$ cat src/rtl/ahb_spi_pkg.sv
// Shared definitions for the AHB-Lite SPI master: register offsets,
// AHB transfer-type encodings and the shift engine state encoding.
package ahb_spi_pkg;

  localparam logic [1:0] REG_TX   = 2'd0;
  localparam logic [1:0] REG_RX   = 2'd1;
  localparam logic [1:0] REG_STAT = 2'd2;
  localparam logic [1:0] REG_CTRL = 2'd3;

  localparam logic [1:0] HTRANS_IDLE   = 2'b00;
  localparam logic [1:0] HTRANS_BUSY   = 2'b01;
  localparam logic [1:0] HTRANS_NONSEQ = 2'b10;
  localparam logic [1:0] HTRANS_SEQ    = 2'b11;

  typedef enum logic [1:0] {
    ST_IDLE  = 2'd0,
    ST_SHIFT = 2'd1,
    ST_DONE  = 2'd2
  } spi_state_t;

endpackage

$ cat src/rtl/spi_shift_engine.sv
// Mode 0, MSB-first, 8-bit SPI shift engine: divider, shift register,
// transfer FSM and pin drivers. Pulses done for one cycle in DONE.
module spi_shift_engine
  import ahb_spi_pkg::*;
(
  input  logic       clk,
  input  logic       reset,
  input  logic       start,
  input  logic [7:0] data,
  input  logic [7:0] div,
  input  logic       miso,
  output logic       sck,
  output logic       mosi,
  output logic       cs_n,
  output logic       busy,
  output logic       done,
  output logic [7:0] rx_data
);

  spi_state_t state;
  spi_state_t state_next;
  logic [7:0] cnt;
  logic [3:0] bitcnt;
  logic [7:0] shreg;
  logic       tick;
  logic       rise;
  logic       fall;

  assign busy    = (state != ST_IDLE);
  assign done    = (state == ST_DONE);
  assign rx_data = shreg;

  // State register for the transfer FSM.
  always_ff @(posedge clk) begin
    if (reset) state <= ST_IDLE;
    else       state <= state_next;
  end

  // Next-state logic plus SCK edge detection from the half-period divider.
  always_comb begin
    state_next = state;
    tick       = 1'b0;
    rise       = 1'b0;
    fall       = 1'b0;
    case (state)
      ST_IDLE: begin
        if (start) state_next = ST_SHIFT;
      end
      ST_SHIFT: begin
        tick = (cnt == div);
        rise = tick & ~sck;
        fall = tick & sck;
        if (fall && (bitcnt == 4'd8)) state_next = ST_DONE;
      end
      ST_DONE: begin
        state_next = ST_IDLE;
      end
      default: begin
        state_next = ST_IDLE;
      end
    endcase
  end

  // Divider, shift register and pin drivers; MISO is sampled on the SCK rise.
  always_ff @(posedge clk) begin
    if (reset) begin
      sck    <= 1'b0;
      mosi   <= 1'b0;
      cs_n   <= 1'b1;
      cnt    <= 8'd0;
      bitcnt <= 4'd0;
      shreg  <= 8'd0;
    end else begin
      case (state)
        ST_IDLE: begin
          if (start) begin
            shreg  <= data;
            bitcnt <= 4'd0;
            cnt    <= 8'd0;
            cs_n   <= 1'b0;
            mosi   <= data[7];
            sck    <= 1'b0;
          end
        end
        ST_SHIFT: begin
          if (tick) cnt <= 8'd0;
          else      cnt <= cnt + 8'd1;
          if (rise) begin
            sck    <= 1'b1;
            shreg  <= {shreg[6:0], miso};
            bitcnt <= bitcnt + 4'd1;
          end
          if (fall) begin
            sck <= 1'b0;
            if (bitcnt != 4'd8) mosi <= shreg[7];
          end
        end
        ST_DONE: begin
          cs_n <= 1'b1;
          sck  <= 1'b0;
        end
        default: begin
          cs_n <= 1'b1;
          sck  <= 1'b0;
        end
      endcase
    end
  end

endmodule

$ cat src/rtl/ahb_spi_master.sv
// AHB-Lite responder exposing TXDATA/RXDATA/STATUS/CTRL registers that
// drive an 8-bit mode 0 SPI master. Zero wait states, always OKAY.
module ahb_spi_master
  import ahb_spi_pkg::*;
#(
  parameter logic [7:0] DIV_RESET = 8'd4,
  parameter logic [3:0] BASE_MASK = 4'hC
) (
  input  logic        HCLK,
  input  logic        HRESET,
  input  logic        HSEL,
  input  logic [31:0] HADDR,
  input  logic [1:0]  HTRANS,
  input  logic        HWRITE,
  input  logic [2:0]  HSIZE,
  input  logic [31:0] HWDATA,
  input  logic        HREADY,
  output logic [31:0] HRDATA,
  output logic        HREADYOUT,
  output logic        HRESP,
  output logic        SPI_SCK,
  output logic        SPI_MOSI,
  input  logic        SPI_MISO,
  output logic        SPI_CS_N
);

  logic [3:0] addr_masked;
  logic [1:0] addr_sel;
  logic       addr_valid;
  logic [1:0] addr_q;
  logic       write_q;
  logic       valid_q;
  logic [7:0] div;
  logic [7:0] rx_data;
  logic       rx_valid;
  logic       overrun;
  logic       busy;
  logic       done;
  logic [7:0] eng_rx;
  logic       start;
  logic       wr_ctrl;
  logic       rd_rx;
  logic       rd_stat;
  logic       unused_bits;

  assign HREADYOUT   = 1'b1;
  assign HRESP       = 1'b0;
  assign addr_masked = HADDR[3:0] & BASE_MASK;
  assign addr_sel    = addr_masked[3:2];
  assign addr_valid  = HSEL & HREADY & ((HTRANS == HTRANS_NONSEQ) | (HTRANS == HTRANS_SEQ));
  assign start       = valid_q &  write_q & (addr_q == REG_TX);
  assign wr_ctrl     = valid_q &  write_q & (addr_q == REG_CTRL);
  assign rd_rx       = valid_q & ~write_q & (addr_q == REG_RX);
  assign rd_stat     = valid_q & ~write_q & (addr_q == REG_STAT);
  assign unused_bits = ^{HSIZE, HADDR[31:4], addr_masked[1:0], HWDATA[31:8]};

  // Capture the address phase so the data phase can complete the access.
  always_ff @(posedge HCLK) begin
    if (HRESET) begin
      addr_q  <= 2'd0;
      write_q <= 1'b0;
      valid_q <= 1'b0;
    end else begin
      addr_q  <= addr_sel;
      write_q <= HWRITE;
      valid_q <= addr_valid;
    end
  end

  // Read data is decoded in the address phase and presented in the data phase.
  always_ff @(posedge HCLK) begin
    if (HRESET) begin
      HRDATA <= 32'd0;
    end else if (addr_valid && !HWRITE) begin
      case (addr_sel)
        REG_RX:   HRDATA <= {24'd0, rx_data};
        REG_STAT: HRDATA <= {29'd0, overrun, rx_valid, busy};
        REG_CTRL: HRDATA <= {24'd0, div};
        default:  HRDATA <= 32'd0;
      endcase
    end else begin
      HRDATA <= 32'd0;
    end
  end

  // Register file; a completing transfer wins over a same-cycle read clear.
  always_ff @(posedge HCLK) begin
    if (HRESET) begin
      div      <= DIV_RESET;
      rx_data  <= 8'd0;
      rx_valid <= 1'b0;
      overrun  <= 1'b0;
    end else begin
      if (wr_ctrl && !busy) div <= HWDATA[7:0];
      if (done) rx_data <= eng_rx;
      if (done)       rx_valid <= 1'b1;
      else if (rd_rx) rx_valid <= 1'b0;
      if (done && rx_valid && !rd_rx) overrun <= 1'b1;
      else if (rd_stat)               overrun <= 1'b0;
    end
  end

  spi_shift_engine u_engine (
    .clk     (HCLK),
    .reset   (HRESET),
    .start   (start),
    .data    (HWDATA[7:0]),
    .div     (div),
    .miso    (SPI_MISO),
    .sck     (SPI_SCK),
    .mosi    (SPI_MOSI),
    .cs_n    (SPI_CS_N),
    .busy    (busy),
    .done    (done),
    .rx_data (eng_rx)
  );

endmodule
$ cat config.mk
export PLATFORM = asap7
export DESIGN_NAME = ahb_spi_master
export DESIGN_NICKNAME = d
export VERILOG_FILES = /design/src/rtl/ahb_spi_pkg.sv /design/src/rtl/spi_shift_engine.sv /design/src/rtl/ahb_spi_master.sv
export SDC_FILE = /design/constraint.sdc
export NUM_CORES = 1
export LEC_CHECK = 0
export ABC_AREA = 1
export BUFFER_PORTS_ARGS = -buffer_cell BUFx4_ASAP7_75t_R
export CAP_MARGIN = 20
export CORE_ASPECT_RATIO = 2
export CORE_MARGIN = 1
export CORE_UTILIZATION = 45
export CORNER = TC
export CTS_BUF_LIST = BUFx16f_ASAP7_75t_R
export CTS_CLUSTER_DIAMETER = 15
export DETAILED_ROUTE_END_ITERATION = 8
export MAX_ROUTING_LAYER = M5
export PLACE_DENSITY = 0.81
export SLEW_MARGIN = 20
export SYNTH_ARGS = -nofsm -noshare
export SYNTH_HDL_FRONTEND = slang
export SYNTH_SLANG_ARGS = --single-unit
export TNS_END_PERCENT = 20
$ cat constraint.sdc
# times in ps, capacitances in fF
create_clock -name HCLK -period 695 [get_ports HCLK]
set_input_delay 0 -clock HCLK [delete_from_list [all_inputs] [get_ports HCLK]]
set_output_delay 0 -clock HCLK [all_outputs]
set_load 2 [all_outputs]
Word level (Yosys, flattened, before mapping)
Cells that the tools add are included.
- reduce and logical (&&, ||, !) cells: 21
- add/sub/neg operators: 2
- bitwise gates (word level): 15
- equal/unequal tests: 19
- muxes and demuxes: 29
- operator list (operator ; count):
    2-to-1 mux 8 bit ; 4
    case mux 8 bit (2 select lines) ; 2
    case mux 8 bit (3 select lines) ; 1
    == test 2 bit (second input constant) ; 7
    2-to-1 mux 1 bit ; 13
    AND 1 bit ; 10
    adder 8 x 1 -> 8 bit (second input constant) ; 1
    == test 8 bit ; 1
    2-to-1 mux 4 bit ; 2
    != test 2 x 1 -> 1 bit (second input constant) ; 4
    case mux 4 bit (2 select lines) ; 1
    AND reduction 2 bit ; 4
    nonzero test 2 bit ; 4
    == test 2 x 1 -> 1 bit (second input constant) ; 3
    case mux 1 bit (2 select lines) ; 3
    logical AND 1 bit ; 5
    adder 4 x 1 -> 4 bit (second input constant) ; 1
    == test 4 bit (second input constant) ; 1
    zero test 2 bit ; 2
    2-to-1 mux 2 bit ; 2
    != test 4 bit (second input constant) ; 1
    NOT 1 bit ; 4
    case mux 2 bit (2 select lines) ; 1
    AND reduction 4 bit ; 1
    6 further kinds ; 8
- register bits after elaboration: 79
- output and inout port bits: 37
- input bits: 75

Longest topological paths before layout
Gate-level depths: netlist of run 1.
- depth after elaboration: 6
- mapped depth: 9
- mapped depth without buffers: 8

Hierarchy
From an unflattened synthesis of run 1, not the netlist that was laid out.
- cell total of the unflattened synthesis: 388
- area total of the unflattened synthesis: 49.470 sq um
- modules (own cells, without submodules) (module ; cells an instance ; times used ; area each (sq um)):
    spi_shift_engine ; 212 ; 1 ; 27.440
    ahb_spi_master ; 176 ; 1 ; 22.030

Worst setup path after synthesis of run 1
No wires, ideal clock.
- path type: register to register
- start point: register u_engine.cnt[1]
- end point: register u_engine.shreg[2], in the netlist u_engine.rx_data[2]
- path buffers: 1
- path slack: 437.8 ps
- library setup time: 20.3 ps
- cell stages (with the launch flop): 9
- arrival time: 237.0 ps
- path through: DFFHQNx1 XNOR2x1 NAND2x1 NOR2x2 AND3x4 NOR2x2 BUFx12f OAI21x1 NOR2x2
- word-level cells in the longest chain between the ends: 5
- RTL lines (what ; line ; text):
    start: declaration ; spi_shift_engine.sv:22 ; logic [7:0] cnt;
    start signal: assignment ; spi_shift_engine.sv:87 ; else cnt <= cnt + 8'd1;
    == test 8 bit ; spi_shift_engine.sv:50 ; tick = (cnt == div);
    AND 1 bit ; spi_shift_engine.sv:51 ; rise = tick & ~sck;
    2-to-1 mux 1 bit ; spi_shift_engine.sv:45 ; case (state)
    != test 2 x 1 -> 1 bit (no source line) ; -- ;
    AND reduction 3 bit (no source line) ; -- ;
    end signal: assignment ; spi_shift_engine.sv:77 ; shreg <= data;
    end signal: assignment ; spi_shift_engine.sv:90 ; shreg <= {shreg[6:0], miso};
    end: declaration ; spi_shift_engine.sv:24 ; logic [7:0] shreg;
No other way between the ends.
A chain may end at the register's enable or synchronous reset.

Final worst setup path of run 1
- start point: register u_engine.state[1]
- end point: register u_engine.shreg[1], in the netlist u_engine.rx_data[1]
- word-level cells in the longest chain between the ends: 4
- elaborated cells on any way between the ends: 8
- RTL lines (what ; line ; text):
    start: declaration ; spi_shift_engine.sv:20 ; spi_state_t state;
    start signal: assignment ; spi_shift_engine.sv:36 ; else state <= state_next;
    == test 2 x 1 -> 1 bit ; spi_shift_engine.sv:45, spi_shift_engine.sv:74 ;
    2-to-1 mux 1 bit ; spi_shift_engine.sv:45 ;
    != test 2 x 1 -> 1 bit (no source line) ; -- ;
    AND reduction 3 bit (no source line) ; -- ;
Several ways; a longest one is shown, not always the timed one.

==> results of run 1 <==
## path summary, 6_finish.rpt
kind                                         from             endpoint  slack [ps]
worst max-delay path            u_engine.state[1]  u_engine.rx_data[1]         364
worst min-delay path                       HRESET              valid_q           3
worst max register to register  u_engine.state[1]  u_engine.rx_data[1]         364
worst min register to register         rx_data[5]           rx_data[5]          54
## through the flow
step           worst slack [ps]  util (%)  area [µm²]
5_1_grt                     350      52.6        52.2
3_5_place_dp                362      49.6        49.3
4_1_cts                     365      52.6        52.2
3_3_place_gp                363      49.6        49.3
6_report                    364      52.6        52.2
2_1_floorplan               438         -        46.6
## cell type report
| class | count | share of cell area [%] |
|---|---|---|
| Multi-Input combinational cell | 227 | 46.9 |
| Sequential cell | 55 | 30.7 |
| Timing Repair Buffer | 39 | 6.95 |
| Tap cell | 104 | 5.81 |
| Inverter | 39 | 3.40 |
| Clock buffer | 5 | 3.07 |
| Tie cell | 26 | 2.18 |
| Clock inverter | 3 | 0.977 |
## registers in the layout, summed over array words and instances (netlist names)
signal / count
u_engine.state: 2
u_engine.cs_n: 1
HRDATA: 8
addr_q: 2
u_engine.bitcnt: 4
overrun: 1
valid_q: 1
div: 8
write_q: 1
rx_valid: 1
rx_data: 8
u_engine.mosi: 1
u_engine.rx_data: 8
u_engine.sck: 1
u_engine.cnt: 8
## per-layer routing
| metal | up-vias | GRT usage [%] | share of wire, % |
|---|---|---|---|
| M3 | 106 | 16.9 | 60 |
| M6 | 0 | - | 0 |
| M2 | 1485 | 11.6 | 30 |
| M7 | - | - | 0 |
| M4 | 32 | 1.94 | 6.5 |
| M1 | 1159 | - | - |
| M5 | 0 | 2.57 | 3.9 |
## power breakdown
part	switching, mW	internal, mW
clock network	0.0377	0.0525
logic	0.0234	0.0149
registers	0.00337	0.100
total	0.0644	0.168
## cell usage after synthesis, types with 2 or more instances
cell type / number / area, µm²
NAND2x2: 8 / 1.17
AND3x4: 2 / 0.408
OR3x1: 7 / 0.612
NOR2x1: 33 / 2.89
AND2x2: 16 / 1.40
BUFx4f: 2 / 0.233
INVx2: 3 / 0.175
AND4x1: 2 / 0.204
XNOR2x1: 8 / 1.40
AND3x1: 8 / 0.700
OA22x2: 5 / 0.729
XOR2x2: 8 / 1.28
INVx1: 35 / 1.53
NAND3x1: 2 / 0.321
AO21x1: 30 / 2.62
BUFx2: 30 / 2.19
NOR2x2: 11 / 1.60
BUFx3: 2 / 0.175
OAI21x1: 14 / 1.63
OA211x2: 8 / 0.933
DFFHQNx1: 55 / 16.0
OA21x2: 13 / 1.33
NAND2x1: 27 / 2.36
AOI21x1: 22 / 2.57
## cell families (layout without fill, tap and decap cells)
kind of cell | after synthesis | in the layout | share of synthesized area [%]
flops | 55 | 55 | 35.2
other cells | 2 | 26 | 0.192
buf+inv | 76 | 86 | 10.9
xor+xnor | 16 | 16 | 5.88
simple gates | 118 | 118 | 26.1
compound gates | 93 | 93 | 21.7
## cell usage in the layout, fill, tap and decap left out, drive strengths merged, types with 14 or more instances in the layout
master / instances
DFFHQN: 55
NOR2: 44
BUF: 44
INV: 41
NAND2: 35
AO21: 31
TIELO: 25
AOI21: 22
AND2: 17
OAI21: 14
## timing repair
action,in CTS,in global routing
hold endpoints to repair,12,0
setup buffers,0,0
setup endpoints to repair,0,0
hold buffers,12,0
==> results.yml, run 1 <==
routing:
  wl_m4_um: 50
  wl_m2_um: 228
  drtAntennaViolNets: 0
  via_count: 2782
  remaining_drc_errors: 0
  wl_per_cell_um: 1.55
  wl_um: 771
  first_pass_iters: 3
  via_per_inst: 5.59
  wl_m3_um: 461
  drt_iter0_drc: 20
timing:
  setup_viol_count_final: 0
  rsz0062_at_grt: "no"
  period_share_pct: 47.6
  timing.fmax_mhz: 3020
  slew_violations: 0
  tightest_slew_ps: 218
  timing.hold.ws_ps: 2.52
  slew_headroom_pct: 32.0
  final.setup.tns_ps: 0
  hold_violations: 0
  worst_clock_skew_ps: 3.36
  fin_crit_ps: 331
cts:
  h-tree-depth: 2
  cts_buffers: 5
  clk_latency_ps: 43
  post_cts_resized: 0
  clockBufferDepth: 2
  cts_root_buf: "BUFx16f"
  cts_num_sinks: 55
  cts_tree: "done"
  worst_setup_hold_path_clk_slew_ps: 14
yosys:
  syn_inst: 360
  ys.flop_type: "DFFHQNx1"
  netlist_area_um2: 45.6
  yosysWarnings: 1
  ys_ff_latch: 55
  seq_area_frac_synth_pct: 35.2
  avgSynthCellArea_um2: 0.127
  synth.distinct_cells: 33
  synthArstFlopShare_pct: 0
setup_path:
  crit_chain: "NAND2x2 > NOR2x2 > AND3x4 > NOR2x2 > AND2x2 > NOR2x2"
  cp_data_required_time_ps: 731
  cp.depth: 6
  cp_top_family: "simple AND/OR/NAND/NOR gates"
  cp_data_arrival_time_ps: 367
  cp-start-kind: "flop"
  slowest_stage: "DFFHQNx1"
  critPathBufInv: 0
  worst_setup_path_end_kind: "flop"
  reg2regPathDepth: 6
  cp_max_fo: 21
  critPathMaxStageDelay_ps: 81
  path_class: "flop to flop"
  path_common_cell: "NOR2x2"
place:
  gp_congestion: 0.505
  dp_hpwl_um: 636
  io_buffers: 27
  placedCellCount: 478
global_routing:
  grt_overflow: 0
  grt_pass1_wl_um: 1280
  grt_start_max_net_pins: 26
  track_usage_pct: 9.05
  grt_pass1_vias: 2873
power:
  total_power_mw: 0.232
  p_leak_nw: 47.9
  powerDensity_nw_per_um2: 4440
  ir_worst_vdd_mv: 1.54
floorplan:
  pin_count: 112
  fp.dieW_um: 9.12
  die_h_um: 16.2
  dieArea_um2: 148
  rows: 52
  core_um2: 99.3
  start_util_pct: 45.9
layout:
  multi_input_area_um2: 24.5
  antennaDiodeCount: 0
  regArea_um2: 16.0
  fillers: 515
  final_nets: 468
  drive_above_1_share_pct: 31.5
  final_cell_count_no_fill: 498
  syn2layout_area_growth_pct: 14.6
min_path:
  hold_class: "input port to flop"
  holdPathStages: 2
status:
  run_status: "complete, no violations"
job:
  cap_viol_max_count: 0
No activity file was read; power rests on OpenSTA's default activity.
==> run 2: changes to the inputs <==
==> constraint.sdc (replaced) <==
# times in ps, capacitances in fF
create_clock -name HCLK -period 308 [get_ports HCLK]
set_input_delay 0 -clock HCLK [delete_from_list [all_inputs] [get_ports HCLK]]
set_output_delay 0 -clock HCLK [all_outputs]
set_load 2 [all_outputs]
==> run 2 against run 1 <==
Against the previous run: first-iteration DRC count increased by 85%; wire length increased by 3.2%; utilization up 0.62 points; fmax is 16% higher; critical endpoint unchanged.
==> results.yml, run 2 (same netlist as run 1, synthesis figures left out) <==
power:
  powerDensity_nw_per_um2: 10100
  p_leak_nw: 48.7
  ir_worst_vdd_mv: 3.75
cts:
  clk_latency_ps: 42
  worst_setup_hold_path_clk_slew_ps: 14
  clockBufferDepth: 2
  cts_num_sinks: 55
  h-tree-depth: 2
  cts_buffers: 5
  cts_tree: "done"
  post_cts_resized: 0
  cts_root_buf: "BUFx16f"
layout:
  design_area_um2: 52.9
  mostFrequentLayoutCell: "DFFHQNx1"
  syn2layout_area_growth_pct: 15.9
  antennaDiodeCount: 0
  final_nets: 472
  final_cell_mix: "DFFHQNx1 (55), INVx1 (35), NOR2x1 (33)"
  drive_above_1_share_pct: 32.2
timing:
  period_share_pct: 92.9
  final.setup.tns_ps: 0
  fin_ws_ps: 22.0
  timing.fmax_mhz: 3500
  setup_viol_count_final: 0
  fin_crit_ps: 286
  rsz0062_at_grt: "no"
  hold_violations: 0
  timing.hold.ws_ps: 5.46
  tightest_slew_ps: 102
  slew_violations: 0
  worst_clock_skew_ps: 2.57
  slew_headroom_pct: 68.2
global_routing:
  grt_overflow: 0
  grt_pass1_wl_um: 1330
  track_usage_pct: 9.37
  grt_pass1_vias: 2876
  grt_start_max_net_pins: 25
routing:
  wl_um: 796
  via_per_inst: 5.52
  drt_iter0_drc: 37
  via_count: 2772
  remaining_drc_errors: 0
  first_pass_iters: 2
  wl_per_cell_um: 1.59
  drtAntennaViolNets: 0
status:
  run_status: "complete, no violations"
place:
  io_buffers: 27
  gp_congestion: 0.502
  pre_cts_ws_ps: 17.2
  dp_hpwl_um: 640
  dpl-instance-area_um2: 49.5
setup_path:
  path_common_cell: "NOR2x2"
  crit_chain: "XNOR2x1 > NAND2x1 > NOR2x2 > AND3x4 > NOR2x2 > AND2x2 > NOR2x2"
  worst_setup_path_end_kind: "flop"
  critPathBufInv: 0
  slowest_stage: "DFFHQNx1"
  path_class: "flop to flop"
  cp_data_required_time_ps: 338
  cp_data_arrival_time_ps: 316
  cp_top_family: "simple AND/OR/NAND/NOR gates"
  cp_max_fo: 18
  critPathMaxStageDelay_ps: 76
  cp-start-kind: "flop"
floorplan:
  pin_count: 112
  dieArea_um2: 148
  fp.dieW_um: 9.12
  rows: 52
  core_um2: 99.3
  start_util_pct: 45.9
  die_h_um: 16.2
job:
  cap_viol_max_count: 0
min_path:
  hold_class: "input port to flop"
==> run 2: metrics by stage <==
step                      util (%)  total power [mW]  cells
after CTS                     53.2             0.535    502
after floorplan                  -             0.318    384
after detailed placement      49.8             0.325    480
final                         53.2             0.533    502
after global routing          53.2             0.546    502
after global placement        49.8             0.324    480
==> run 2: final timing paths <==
kind | from | to | slack [ps] | depth (start not counted)
setup / recovery | u_engine.cnt[0] | u_engine.rx_data[1] | 22 | 7
hold / removal | HWRITE | write_q | 5 | 3
setup reg to reg | u_engine.cnt[0] | u_engine.rx_data[1] | 22 | 7
hold reg to reg | rx_data[0] | rx_data[0] | 54 | 1
==> run 2: area by class of cell <==
cell class	instances	area, µm²
inverter	39	1.78
tap	104	3.03
fill	529	46.5
clock buffer	5	1.60
multi-input combinational	227	24.5
tie	26	1.14
sequential	55	16.0
clock inverter	3	0.744
timing repair buffer	43	4.01
==> run 2: what timing repair did <==
action,4_1_cts,5_1_grt
endpoints found under the hold margin,14,0
hold buffers,14,0
setup buffers,0,0
==> run 2: worst reg2reg max path: stages, from the launching register on <==
cell and delay [ps]:
DFFHQNx1 76, XNOR2x1 32, NAND2x1 17, NOR2x2 17, AND3x4 32, NOR2x2 42
AND2x2 47, NOR2x2 11
==> run 2: layer usage <==
metal	part of all wire [%]	up-vias	wire [µm]	track usage [%]
M4	5.9	33	47	1.91
M5	4.1	0	33	2.71
M1	-	1165	-	-
M7	0	-	0	-
M2	30	1454	238	11.9
M3	60	120	476	17.7
M6	0	0	0	-
==> run 2: power breakdown <==
part           switching (mW)  leakage (nW)  internal, mW
clock network          0.0906          3.04         0.120
registers             0.00771          12.1         0.226
logic                  0.0537          33.6        0.0347
==> run 3: changes to the inputs <==
--- a/config.mk
+++ b/config.mk
@@ -5,7 +5,6 @@
 export SDC_FILE = /design/constraint.sdc
 export NUM_CORES = 1
 export LEC_CHECK = 0
-export ABC_AREA = 1
 export BUFFER_PORTS_ARGS = -buffer_cell BUFx4_ASAP7_75t_R
 export CAP_MARGIN = 20
 export CORE_ASPECT_RATIO = 2
@@ -16,7 +15,7 @@
 export CTS_CLUSTER_DIAMETER = 15
 export DETAILED_ROUTE_END_ITERATION = 8
 export MAX_ROUTING_LAYER = M5
-export PLACE_DENSITY = 0.81
+export PLACE_DENSITY = 0.82
 export SLEW_MARGIN = 20
 export SYNTH_ARGS = -nofsm -noshare
 export SYNTH_HDL_FRONTEND = slang
==> run 3 against run 2 <==
Against the previous run: sequential power fell by 6%; largest power group unchanged; area after synthesis fell by 5.7%; non-clock buffer count rose by 13; via count rose by 5.0%.
==> results.yml, run 3 <==
setup_path:
  critPathBufInv: 1
  cp.depth: 6
  r2r_setup_slack_ps: 18
  critPathLaunch: "u_engine.cnt[0]"
  reg2regPathDepth: 6
  cp_top_family: "compound AO/OA/AOI/OAI gates"
  cp_max_fo: 14
  cp_data_required_time_ps: 346
  endpoint: "u_engine.bitcnt[1]"
  critPathMaxStageDelay_ps: 81
  path_class: "flop to flop"
  regToRegEndpoint: "u_engine.bitcnt[1]"
  slowest_stage: "DFFHQNx1"
  crit_chain: "XNOR2x2 > AND4x1 > AO31x2 > BUFx3 > AOI21x1 > OA21x2"
  r2r-start: "u_engine.cnt[0]"
  worst_setup_path_end_kind: "flop"
  cp_data_arrival_time_ps: 327
  cp-start-kind: "flop"
timing:
  setup_viol_count_final: 0
  slew_violations: 0
  fin_crit_ps: 290
  tightest_slew_ps: 80.2
  period_share_pct: 94.1
  hold_violations: 0
  final.setup.tns_ps: 0
  slew_headroom_pct: 75.0
  worst_clock_skew_ps: 2.63
  timing.fmax_mhz: 3450
  rsz0062_at_grt: "no"
yosys:
  yosys.area_share.simple_pct: 20.0
  synth_top_area_cell: "DFFHQNx1"
  synth_top_area_share_pct: 37.3
  netlist_area_um2: 43.0
  synth_common_cells: "DFFHQNx1 (55), INVx1 (41), BUFx2 (35)"
  ys.flop_type: "DFFHQNx1"
  syn_inst: 344
  synth_comb_area_leader: "compound AO/OA/AOI/OAI gates"
  synth_compound_area_share_pct: 23.9
  synthXorXnorAreaFrac_pct: 6.03
  synth.distinct_cells: 33
  synthArstFlopShare_pct: 0
  yosysMostFrequentCell: "DFFHQNx1"
  synthAdderAreaFrac_pct: 0
  avgSynthCellArea_um2: 0.125
  seq_area_frac_synth_pct: 37.3
  ys_ff_latch: 55
  yosysWarnings: 1
  synthTopCellsByArea: "DFFHQNx1 (37%), OA211x2 (9.2%), BUFx2 (5.9%)"
place:
  io_buffers: 27
  dp_hpwl_um: 653
  gp_congestion: 0.541
floorplan:
  core_um2: 92.6
  dieArea_um2: 141
  rows: 50
  die_h_um: 15.8
  fp.dieW_um: 8.91
  start_util_pct: 46.5
  pin_count: 112
global_routing:
  grt_overflow: 0
  grt_pass1_wl_um: 1330
  grt_start_max_net_pins: 35
  grt_pass1_vias: 2880
  track_usage_pct: 9.74
power:
  switching_share_pct: 23.8
  total_power_mw: 0.467
  p_leak_nw: 50.2
  combPwrFrac_pct: 8.5
  clockPowerShare_pct: 44.3
  power.switching_mw: 0.111
  power_frac_seq_pct: 47.2
  ir_worst_vdd_mv: 3.45
  p_int_mw: 0.356
  powerDensity_nw_per_um2: 9230
routing:
  drtAntennaViolNets: 0
  via_count: 2911
  first_pass_iters: 2
  wl_per_cell_um: 1.68
  wl_um: 820
  remaining_drc_errors: 0
  via_per_inst: 5.97
  drt_iter0_drc: 27
cts:
  worst_setup_hold_path_clk_slew_ps: 13
  cts_tree: "done"
  clk_latency_ps: 42
  h-tree-depth: 2
  clockBufferDepth: 2
  cts_root_buf: "BUFx16f"
  cts_num_sinks: 55
  cts_setup_buffers: 0
  cts_buffers: 5
layout:
  mostFrequentLayoutCell: "DFFHQNx1"
  final_nets: 462
  drive_above_1_share_pct: 40.5
  fillers: 460
  final_cell_mix: "DFFHQNx1 (55), INVx1 (41), OA211x2 (34)"
  syn2layout_area_growth_pct: 17.7
  antennaDiodeCount: 0
min_path:
  hold_class: "input port to flop"
  hp-start: "HWRITE"
status:
  run_status: "complete, no violations"
job:
  cap_viol_max_count: 0
run 3: cell types whose count changed after synthesis, moves of 7 or more:
cell     delta
AND2x2      -7
XNOR2x1     -8
OA21x2     +12
XNOR2x2     +8
NOR2x2     -11
AND4x1      +7
NOR2x1     -19
NAND2x2     -7
AOI21x1    -16
AO21x1     -15
OA211x2    +26
run 3: cells by family (layout without fill, tap and decap cells):
| group | Yosys count | count (layout) |
|---|---|---|
| buffers and inverters | 86 | 106 |
| AO/OA/AOI/OAI | 93 | 93 |
| other | 2 | 26 |
| flip-flops | 55 | 55 |
| AND/OR/NAND/NOR | 92 | 92 |
| XOR/XNOR | 16 | 16 |
run 3: power by group through the flow:
stage	Clock, mW	Combinational [mW]	Sequential [mW]
after detailed placement	0	0.0365	0.227
final	0.207	0.0399	0.220
after global placement	0	0.0361	0.226
after global routing	0.215	0.0419	0.220
after CTS	0.209	0.0395	0.221
after floorplan	0	0.0340	0.226
run 3: final cells by class:
| class | instances | area [µm²] | share of cell area [%] |
|---|---|---|---|
| Sequential cell | 55 | 16.0 | 31.7 |
| Clock inverter | 3 | 0.539 | 1.07 |
| Tap cell | 100 | 2.92 | 5.76 |
| Timing Repair Buffer | 56 | 5.09 | 10.0 |
| Clock buffer | 5 | 1.60 | 3.17 |
| Tie cell | 26 | 1.14 | 2.25 |
| Multi-Input combinational cell | 201 | 21.5 | 42.4 |
| Inverter | 42 | 1.85 | 3.66 |
run 3: worst min-delay path by stage:
| stage | endpoint | depth (start not counted) |
|---|---|---|
| 2_1_floorplan | valid_q | 1 |
| 3_3_place_gp | rx_valid | 2 |
| 3_5_place_dp | rx_valid | 2 |
| 4_1_cts | write_q | 3 |
| 5_1_grt | write_q | 3 |
| 6_report | write_q | 3 |
run 3: metal layers:
metal	track usage [%]	share of wire (%)	routed length, µm
M3	18.7	58	479
M6	-	0	0
M5	2.97	4.5	37
M2	12.2	31	255
M7	-	0	0
M4	1.63	5.9	48
run 3: through the flow:
step | utilization, % | worst slack [ps] | instance area [µm²] | cells | hold WS, ps
CTS | 54.7 | 17.7 | 50.6 | 488 | 2.66
global route | 54.7 | 5.65 | 50.6 | 488 | 2.39
global placement | 51.3 | 25.2 | 47.5 | 466 | 29.0
finish | 54.7 | 18.3 | 50.6 | 488 | 3.95
detailed placement | 51.3 | 19.8 | 47.5 | 466 | 30.1
floorplan | - | 42.3 | 44.1 | 368 | 5.76
run 3: worst reg2reg max path, stage by stage, from the launching register on:
cell      delay [ps]
DFFHQNx1          81
XNOR2x2           40
AND4x1            38
AO31x2            47
BUFx3             39
AOI21x1           14
OA21x2            25
run 3: repair_timing:
item	4_1_cts	5_1_grt
endpoints found under the hold margin	15	0
gates resized for setup	0	0
hold buffers	14	0
